`src/rtl/hqm_rcfwl_gclk_rcb_gate_ctrl.sv`:
```
// hqm_rcfwl_gclk_rcb_gate_ctrl: per-channel RCB enable sequencer with wake delay, idle hysteresis and LCP shadow config
module hqm_rcfwl_gclk_rcb_gate_ctrl #(
    parameter int NUM_CH   = 4,
    parameter int LCP_W    = 1,
    parameter int WAKE_DLY = 2,
    parameter int HYST_W   = 4
) (
    input  logic                    CkGridX1N,
    input  logic                    Rst,
    input  logic [NUM_CH-1:0]       ClkReq,
    input  logic                    ForceOn,
    input  logic [HYST_W-1:0]       HystCnt,
    input  logic                    CfgLoad,
    input  logic [NUM_CH*LCP_W-1:0] FdCfg,
    input  logic [NUM_CH*LCP_W-1:0] RdCfg,
    output logic [NUM_CH-1:0]       RcbEn,
    output logic [NUM_CH-1:0]       ClkAck,
    output logic [NUM_CH*LCP_W-1:0] FdOut,
    output logic [NUM_CH*LCP_W-1:0] RdOut,
    output logic [NUM_CH-1:0]       CfgPend
);
    localparam int WCW = (WAKE_DLY > 1) ? $clog2(WAKE_DLY) : 1;

    typedef enum logic [1:0] {OFF, WAKE, ON, HYST} state_t;

    state_t                  state_q [NUM_CH];
    state_t                  state_d [NUM_CH];
    logic [WCW-1:0]          wcnt_q  [NUM_CH];
    logic [WCW-1:0]          wcnt_d  [NUM_CH];
    logic [HYST_W-1:0]       hcnt_q  [NUM_CH];
    logic [HYST_W-1:0]       hcnt_d  [NUM_CH];
    logic [NUM_CH-1:0]       req, apply;
    logic [NUM_CH-1:0]       en_q, en_d, ack_q, ack_d, pend_q, pend_d;
    logic [NUM_CH*LCP_W-1:0] fd_q, fd_d, rd_q, rd_d, sh_fd_q, sh_fd_d, sh_rd_q, sh_rd_d;

    assign req     = ClkReq | {NUM_CH{ForceOn}};
    assign RcbEn   = en_q;
    assign ClkAck  = ack_q;
    assign FdOut   = fd_q;
    assign RdOut   = rd_q;
    assign CfgPend = pend_q;

    // Per-channel gating FSM: wake countdown, idle hysteresis, registered enable/ack decode
    always_comb begin
        state_d = state_q;
        wcnt_d  = wcnt_q;
        hcnt_d  = hcnt_q;
        en_d    = '0;
        ack_d   = '0;
        for (int c = 0; c < NUM_CH; c++) begin
            case (state_q[c])
                OFF: if (req[c]) begin
                    state_d[c] = WAKE;
                    wcnt_d[c]  = WCW'(WAKE_DLY - 1);
                end
                WAKE: if (wcnt_q[c] == '0) state_d[c] = ON;
                      else wcnt_d[c] = wcnt_q[c] - 1'b1;
                ON: if (!req[c]) begin
                    state_d[c] = (HystCnt != '0) ? HYST : OFF;
                    hcnt_d[c]  = (HystCnt != '0) ? HystCnt - 1'b1 : '0;
                end
                HYST: if (req[c]) state_d[c] = ON;
                      else if (hcnt_q[c] == '0) state_d[c] = OFF;
                      else hcnt_d[c] = hcnt_q[c] - 1'b1;
                default: state_d[c] = OFF;
            endcase
            en_d[c]  = state_d[c] != OFF;
            ack_d[c] = (state_d[c] == ON) || (state_d[c] == HYST);
        end
    end

    // Config shadow: apply only to idle, unrequested channels; a new load always re-arms pending
    always_comb begin
        fd_d    = fd_q;
        rd_d    = rd_q;
        apply   = '0;
        for (int c = 0; c < NUM_CH; c++) begin
            apply[c] = pend_q[c] && (state_q[c] == OFF) && !req[c];
            if (apply[c]) begin
                fd_d[c*LCP_W +: LCP_W] = sh_fd_q[c*LCP_W +: LCP_W];
                rd_d[c*LCP_W +: LCP_W] = sh_rd_q[c*LCP_W +: LCP_W];
            end
        end
        pend_d  = CfgLoad ? {NUM_CH{1'b1}} : (pend_q & ~apply);
        sh_fd_d = CfgLoad ? FdCfg : sh_fd_q;
        sh_rd_d = CfgLoad ? RdCfg : sh_rd_q;
    end

    // State and output registers; reset drops everything immediately
    always_ff @(posedge CkGridX1N) begin
        if (Rst) begin
            for (int c = 0; c < NUM_CH; c++) begin
                state_q[c] <= OFF;
                wcnt_q[c]  <= '0;
                hcnt_q[c]  <= '0;
            end
            en_q    <= '0;
            ack_q   <= '0;
            fd_q    <= '0;
            rd_q    <= '0;
            pend_q  <= '0;
            sh_fd_q <= '0;
            sh_rd_q <= '0;
        end else begin
            state_q <= state_d;
            wcnt_q  <= wcnt_d;
            hcnt_q  <= hcnt_d;
            en_q    <= en_d;
            ack_q   <= ack_d;
            fd_q    <= fd_d;
            rd_q    <= rd_d;
            pend_q  <= pend_d;
            sh_fd_q <= sh_fd_d;
            sh_rd_q <= sh_rd_d;
        end
    end
endmodule

```
`config.mk`:
```
export PLATFORM = asap7
export DESIGN_NAME = hqm_rcfwl_gclk_rcb_gate_ctrl
export DESIGN_NICKNAME = d
export VERILOG_FILES = /design/src/rtl/hqm_rcfwl_gclk_rcb_gate_ctrl.sv
export SDC_FILE = /design/constraint.sdc
export NUM_CORES = 1
export LEC_CHECK = 0
export ABC_CLOCK_PERIOD_IN_PS = 990
export BUFFER_PORTS_ARGS = -buffer_cell BUFx2_ASAP7_75t_R
export CORE_ASPECT_RATIO = 0.6
export CORE_MARGIN = 1
export CORE_UTILIZATION = 35
export CORNER = WC
export DETAILED_ROUTE_END_ITERATION = 10
export GPL_TIMING_DRIVEN = 0
export MAX_ROUTING_LAYER = M5
export PLACE_DENSITY = 0.6
export SLEW_MARGIN = 10
export SYNTH_ARGS = -nofsm -noshare
export SYNTH_HDL_FRONTEND = slang
export SYNTH_SLANG_ARGS = --single-unit
```
`constraint.sdc`:
```
# times in ps, capacitances in fF
create_clock -name CkGridX1N -period 990 [get_ports CkGridX1N]
set_input_delay 198 -clock CkGridX1N [delete_from_list [all_inputs] [get_ports CkGridX1N]]
set_output_delay 198 -clock CkGridX1N [all_outputs]
set_load 2 [all_outputs]
```
## Word level (Yosys, flattened, before mapping)

Cells that the tools add are included.

- $add $sub $neg: 9
- Muxes and demuxes: 55
- Equality and inequality tests: 36
- Reductions and logical operators: 45
- Bitwise logic cells: 3

Operators by type and width:

| cell | number |
|---|---|
| 4-bit two-way mux | 14 |
| 2-bit two-way mux | 21 |
| 2-bit == test (second input constant) | 16 |
| 2-bit != test (second input constant) | 16 |
| 2-bit one-hot mux with 4 select lines | 4 |
| 4-bit one-hot mux with 2 select lines | 4 |
| 2-bit nonzero test | 12 |
| 4-bit by 1-bit subtractor with 4-bit output (second input constant) | 5 |
| 4-bit zero test | 4 |
| 4-bit AND reduction | 4 |
| 2-bit by 1-bit == test with 1-bit output (second input constant) | 4 |
| 1-bit logical AND | 8 |
| 2-bit zero test | 4 |
| 1-bit two-way mux | 8 |
| 1-bit one-hot mux with 2 select lines | 4 |
| 2-bit AND reduction | 4 |
| 4-bit bitwise AND | 1 |
| 1-bit zero test | 4 |
| 1-bit logical OR | 4 |
| 4-bit NOT | 1 |
| 4-bit bitwise OR | 1 |
| 4-bit nonzero test | 1 |
| 1-bit subtractor (second input constant) | 4 |

- Bits of input ports: 20
- Register bits after elaboration: 56
- Output and inout port bits: 20

## Longest topological paths before layout

Gate-level depths: netlist of the first run.

- Depth in word-level cells: 6
- Mapped depth: 7
- Gate-level depth less buffers: 5

## Worst setup path after synthesis of the first run

OpenSTA, ideal clock, no wires.

- Kind: input-to-reg
- From: input port ForceOn
- To: register fd_q[2] (netlist: FdOut[2])
- Setup time: 7.9 ps
- Slack: 532.5 ps
- Stages: 7
- Buffers on the path: 2
- Arrival time: 449.6 ps
- Path through: BUFx12f OR2x6 OR3x1 NOR2x1 NAND2x1 OA211x2 BUFx6f

- Longest elaborated chain between the ends: 3

Ends and longest elaborated chain:

| what | RTL line | text |
|---|---|---|
| start: declaration | 11 | `input logic ForceOn,` |
| 4-bit bitwise OR | 36 | `assign req = ClkReq \| {NUM_CH{ForceOn}};` |
| 1-bit zero test | 78 | `apply[c] = pend_q[c] && (state_q[c] == OFF) && !req[c];` |
| 1-bit logical AND | 78 |  |
| end signal: assignment | 99 | `fd_q <= '0;` |
| end signal: assignment | 110 | `fd_q <= fd_d;` |
| end: declaration | 34 | `logic [NUM_CH*LCP_W-1:0] fd_q, fd_d, rd_q, rd_d, sh_fd_q, sh_fd_d, sh_rd_q, sh_rd_d;` |

No other way between the ends.
A chain may end at the register's enable or synchronous reset.

## Worst setup path after layout of the first run

- From: register ack_q[1] (netlist: ClkAck[1])
- To: output port ClkAck[1]

RTL lines:

| what | RTL line | text |
|---|---|---|
| start: declaration | 33 | `logic [NUM_CH-1:0] en_q, en_d, ack_q, ack_d, pend_q, pend_d;` |
| start signal: assignment | 109 | `ack_q <= ack_d;` |
| end: declaration | 17 | `output logic [NUM_CH-1:0] ClkAck,` |

No word-level cell between the ends.

==> results of run 1 <==
## final cells by class
cell class	count	area, um2
Sequential cell	52	15.16
Clock inverter	3	0.3353
Inverter	47	2.070
Fill cell	565	66.62
Tap cell	60	1.750
Timing Repair Buffer	37	2.697
Clock buffer	5	0.5103
Multi-Input combinational cell	198	20.37
Buffer	44	3.776
## cells by family after synthesis
| family | count (synthesis) | share of synthesized area (%) |
|---|---|---|
| and+or+nand+nor | 102 | 23.08 |
| AOI/OAI and AO/OA | 96 | 26.15 |
| buffers and inverters | 91 | 14.13 |
| DFF | 52 | 36.65 |
## flip-flops by register name (all words and copies together) (netlist names)
signal   flops
sh_fd_q      4
ClkAck       4
state_q      4
hcnt_q      16
CfgPend      4
RcbEn        4
FdOut        4
wcnt_q       4
RdOut        4
sh_rd_q      4
## metal layers
| layer | global-route usage (%) | vias up | wire [um] |
|---|---|---|---|
| M7 | - | - | 0 |
| M6 | - | 0 | 0 |
| M5 | 1.666 | 0 | 26 |
| M4 | 1.811 | 33 | 59 |
| M3 | 8.840 | 150 | 296 |
| M2 | 15.01 | 1526 | 377 |
| M1 | - | 1209 | - |
## worst max-delay path by stage
stage / end / depth (start not counted)
6_report: ClkAck[1] / 3
3_5_place_dp: RcbEn[2] / 7
5_1_grt: ClkAck[0] / 3
2_1_floorplan: FdOut[2] / 7
4_1_cts: ClkAck[0] / 3
3_3_place_gp: RcbEn[2] / 7
## stage by stage
stage	power [W]	cell area (um2)	setup slack [ps]	util [%]
after floorplan	0.00008504	41.38	532.5	-
after global placement	0.00009095	45.82	490.8	40.45
after detailed placement	0.00009107	45.82	486.8	40.45
after CTS	0.0001162	46.67	478.0	41.20
after global routing	0.0001193	46.67	463.0	41.20
final	0.0001154	46.67	481.6	41.20
## worst register-to-register path: cells and delay by family, from the launching register on
kind | cells | stage delay, ps
flip-flops | 1 | 117
buffers and inverters | 1 | 27
AO/OA/AOI/OAI | 1 | 40
AND/OR/NAND/NOR | 4 | 186
## cells in the final DEF, fill, tap and decap left out, drive strengths merged, types with 3 or more instances in the layout
master and n:
BUF 86, DFFHQN 52, INV 50, NOR2 29
OA211 24, NAND2 21, AO21 19, OA21 15
AND2 15, AND3 14, OAI21 14, AO32 11
OR2 10, OR3 5, AOI211 4, AO221 4
AND4 3, AO22 3
## power breakdown
part | leakage [nW] | switching [W] | internal, W
clock | 14.3 | 0.0000174 | 0.00000903
sequential | 142 | 0.00000265 | 0.0000542
combinational | 435 | 0.0000155 | 0.0000161
==> flow_metrics.py, run 1 <==
metrics = {
    "setup_path": {
        "crit-reg2reg-launch": "hcnt_q[8]",
        "crit_arrival_ps": 310,
        "slowest_delay_ps": 111,
        "path_buf_inv": 3,
        "critPathKind": "flip-flop to output port",
        "cp_common_cell": "BUFx2",
        "crit_path_start": "ClkAck[1]",
        "path_cells": "INVx1 > BUFx2 > BUFx2",
        "crit_path_top_delay_cell": "DFFHQNx1",
        "regToRegEndpoint": "hcnt_q[10]",
        "cp.required_ps": 792,
        "r2r_cells": 6,
        "cp_top_family": "buffers and inverters",
        "cp-start-kind": "flip-flop",
        "path_max_fanout": 6,
        "ff2ff_setup_slack_ps": 608,
        "crit_path_end_kind": "output port",
    },
    "cells_and_area": {
        "drive_gt1_share_pct": 40.67,
        "n_antenna_cell": 0,
        "fin_cells": 446,
        "nets": 405,
        "syn_to_final_growth_pct": 12.79,
    },
    "run": {
        "drv_cap": 0,
    },
    "hold_path": {
        "hold_path.class": "flip-flop to flip-flop",
        "worstHoldPathCells": 2,
        "hold_path_end": "wcnt_q[3]",
        "hold_start": "wcnt_q[3]",
    },
    "synthesis": {
        "ys_ff_latch": 52,
        "ys_seq_area_share_pct": 36.65,
        "syn_area_um2": 41.38,
        "synthTopCellsByArea": "DFFHQNx1, OA211x2, NOR2x1",
        "ys_warn_count": 1,
        "async_reset_ff_share_pct": 0,
        "synth_ff_type": "DFFHQNx1",
        "synthTopCellsByCount": "DFFHQNx1, INVx1, BUFx2, NOR2x1, OA211x2",
        "synth_top_area_cell": "DFFHQNx1",
        "synthCells": 341,
        "syn_nets": 361,
        "synth_top_area_share_pct": 36.65,
        "post_synth.cell_area_avg_um2": 0.1213,
        "synth_most_common_cell": "DFFHQNx1",
        "synth_cell_type_count": 29,
    },
    "routing": {
        "post_drt_wl_per_cell_um": 1.702,
        "first_iter_violations": 94,
        "ant_nets": 0,
        "num_vias": 2918,
        "viasPerCell": 6.543,
        "finalWirelength_um": 759,
        "drc": 0,
        "drt_pass1_iterations": 4,
    },
    "clocking": {
        "clockBufferDepth": 2,
        "root_buffer": "BUFx4",
        "cts_sinks": 52,
        "cts_setup_buffers": 0,
        "clk_pin_slew_worst_paths_ps": 47,
        "cts_resized": 0,
        "cts_tree": "built",
        "htree_levels": 2,
        "clk_latency_ps": 88,
        "cts_buffers": 5,
        "hold_buffers": 0,
    },
    "floorplanning": {
        "die_w_um": 16.04,
        "die_height_um": 10.42,
        "start_util_pct": 36.52,
        "io_pins": 40,
        "core_area_um2": 113.3,
        "die_area_um2": 167.1,
        "rows": 30,
    },
    "global_routing": {
        "grt_max_degree": 19,
        "first_global_vias": 2550,
        "grt_pass1_wl_um": 1201,
        "track_usage_pct": 7.229,
        "grt_overflow": 0,
    },
    "timing": {
        "setup_violations": 0,
        "fin_tns_setup_ps": 0,
        "rsz0062_at_grt": "no",
        "fmax_mhz": 1967,
        "slew_violations": 0,
        "worstMarginPinSlew_ps": 156.8,
        "whs_ps": 102.5,
        "min_period_ps": 508.4,
        "hold_viol_final": 0,
        "relSlewSlack_pct": 51.00,
        "period_share_pct": 51.36,
        "fin_worst_skew_ps": 6.583,
    },
    "power_and_ir_drop": {
        "ir_drop_mv": 0.8476,
        "cellLeakagePower_nw": 591.6,
        "p_per_area_nw_per_um2": 2473,
    },
    "outcome": {
        "status": "complete, no violations",
    },
    "placement": {
        "io_buffers": 37,
        "gp_congestion": 0.5992,
        "dp.cells": 438,
        "detailed_place_hpwl_um": 586.1,
    },
}
(Power assumes the default switching activity.)
==> run 2, diff against run 1 <==
Settings changed: ABC_CLOCK_PERIOD_IN_PS 990 to 410, PLACE_DENSITY 0.6 to 0.61.
Clock period 990 ps to 410 ps, I/O delays scaled along.
==> run 2 against run 1 <==
Compared with the run above:
- non-clock buffer count grew 1
- core utilization is essentially flat
- die area is the same
- clock-buffer cell count is the same
- worst hold slack lost 53 ps
- clock power grew 130%
- flip-flop and latch count is the same
- first-iteration DRC count shrank 36%
- worst setup slack lost 470 ps
- routed wire length grew 0.26%
- combinational power grew 140%
- cell count grew 0.22%
==> flow_metrics.py, run 2 (synthesized netlist as in run 1, its figures left out) <==
metrics = {
    "placement": {
        "gp_congestion": 0.5949,
        "detailed_place_hpwl_um": 582.4,
        "io_buffers": 37,
    },
    "floorplanning": {
        "die_height_um": 10.42,
        "rows": 30,
        "core_area_um2": 113.3,
        "die_w_um": 16.04,
        "io_pins": 40,
        "die_area_um2": 167.1,
        "start_util_pct": 36.52,
    },
    "clocking": {
        "root_buffer": "BUFx4",
        "cts_sinks": 52,
        "clockBufferDepth": 2,
        "hold_buffers": 0,
        "cts_buffers": 5,
        "cts_tree": "built",
        "htree_levels": 2,
        "clk_pin_slew_worst_paths_ps": 47,
        "clk_latency_ps": 86,
    },
    "setup_path": {
        "crit_path_start": "ClkAck[3]",
        "cp_top_family": "buffers and inverters",
        "cp_common_cell": "BUFx2",
        "path_buf_inv": 3,
        "crit_end": "ClkAck[3]",
        "cp_num_cells": 3,
        "crit-reg2reg-launch": "hcnt_q[0]",
        "crit_arrival_ps": 312,
        "regToRegEndpoint": "hcnt_q[2]",
        "crit_path_top_delay_cell": "DFFHQNx1",
        "crit_path_end_kind": "output port",
        "critPathKind": "flip-flop to output port",
        "cp.required_ps": 328,
        "path_max_fanout": 6,
        "path_cells": "INVx1 > BUFx2 > BUFx2",
        "cp-start-kind": "flip-flop",
        "r2r_cells": 6,
        "ff2ff_setup_slack_ps": 23,
        "slowest_delay_ps": 112,
    },
    "cells_and_area": {
        "most-common-layout-cells": "BUFx2, DFFHQNx1, INVx1",
        "largest_reg_flops": 16,
        "drive_gt1_share_pct": 40.83,
        "syn_to_final_growth_pct": 12.69,
        "nets": 406,
        "n_fill_cell": 574,
        "final_common_cell": "BUFx2",
        "n_antenna_cell": 0,
        "largest-register": "hcnt_q",
        "utilization_pct": 41.16,
    },
    "global_routing": {
        "grt_max_degree": 17,
        "first_global_vias": 2637,
        "grt_overflow": 0,
        "grt_pass1_wl_um": 1234,
        "track_usage_pct": 7.420,
    },
    "routing": {
        "first_iter_violations": 60,
        "drc": 0,
        "finalWirelength_um": 761,
        "num_vias": 2910,
        "drt_pass1_iterations": 4,
        "viasPerCell": 6.510,
        "ant_nets": 0,
        "post_drt_wl_per_cell_um": 1.702,
    },
    "power_and_ir_drop": {
        "ir_drop_mv": 1.729,
        "p_per_area_nw_per_um2": 5872,
        "cellLeakagePower_nw": 589.9,
    },
    "timing": {
        "min_period_ps": 393.9,
        "whs_ps": 49.70,
        "fin_tns_setup_ps": 0,
        "relSlewSlack_pct": 50.70,
        "period_share_pct": 96.08,
        "fin_worst_skew_ps": 6.024,
        "hold_viol_final": 0,
        "setup_violations": 0,
        "slew_violations": 0,
        "fmax_mhz": 2539,
        "worstMarginPinSlew_ps": 157.8,
        "rsz0062_at_grt": "no",
    },
    "hold_path": {
        "hold_path.class": "input pin to flip-flop",
    },
    "outcome": {
        "status": "complete, no violations",
    },
    "run": {
        "drv_cap": 0,
    },
}
[run 2: changes by cell type in the layout (fill, tap and decap cells not counted)]
cell   delta
INVx5     -1
INVx6     -2
BUFx2     +1
INVx3     +3
[run 2: layout make-up]
class	count	area (um2)	share of cell area, %
well taps	60	1.750	3.752
clock inverters	3	0.2187	0.4690
repair buffers	38	2.770	5.941
plain buffers	44	3.776	8.099
flip-flops and latches	52	15.16	32.52
clock buffers	5	0.5103	1.094
inverters	47	2.070	4.440
multi-input cells	198	20.37	43.68
[run 2: per-stage QoR]
| step | cells | power, W | setup WS, ps | cell area, um2 |
|---|---|---|---|---|
| floorplan | 341 | 0.0002046 | 54.36 | 41.38 |
| global placement | 438 | 0.0002187 | 28.23 | 45.82 |
| detailed placement | 438 | 0.0002190 | 25.47 | 45.82 |
| CTS | 446 | 0.0002749 | 13.24 | 46.55 |
| global route | 447 | 0.0002830 | 4.007 | 46.63 |
| finish | 447 | 0.0002738 | 16.07 | 46.63 |
[run 2: power by group]
| group | switching (W) | internal (W) | leakage [nW] |
|---|---|---|---|
| Sequential | 0.00000605 | 0.000131 | 142 |
| Clock | 0.0000396 | 0.0000199 | 11.4 |
| Combinational | 0.0000377 | 0.0000391 | 436 |
| Total | 0.0000834 | 0.000190 | 590 |
[run 2: repair_timing]
action / 4_1_cts / 5_1_grt
setup endpoints to repair: 0 / 1
setup buffers: 0 / 1
gates resized for setup: 0 / 0
[run 2: worst reg2reg max path, delay by kind of cell, from the launching register on]
kind	cells	stage delay, ps
AO/OA/AOI/OAI	1	41
buffers and inverters	1	27
flip-flops	1	116
AND/OR/NAND/NOR	4	186
[run 2: worst min-delay path by stage]
stage,startpoint,to,slack [ps],depth (start not counted)
final,CfgLoad,CfgPend[2],50,3
after CTS,CfgLoad,CfgPend[2],48,3
after detailed placement,CfgPend[3],CfgPend[3],102,2
after global placement,wcnt_q[2],wcnt_q[2],101,2
after floorplan,wcnt_q[0],wcnt_q[0],98,2
after global routing,CfgLoad,CfgPend[2],47,3
[run 2: layer usage]
| metal | vias up | wire length [um] | GRT usage [%] |
|---|---|---|---|
| M1 | 1211 | - | - |
| M2 | 1545 | 371 | 14.90 |
| M3 | 119 | 309 | 9.319 |
| M4 | 35 | 50 | 2.136 |
| M5 | 0 | 28 | 1.716 |
| M6 | 0 | 0 | - |
| M7 | - | 0 | - |
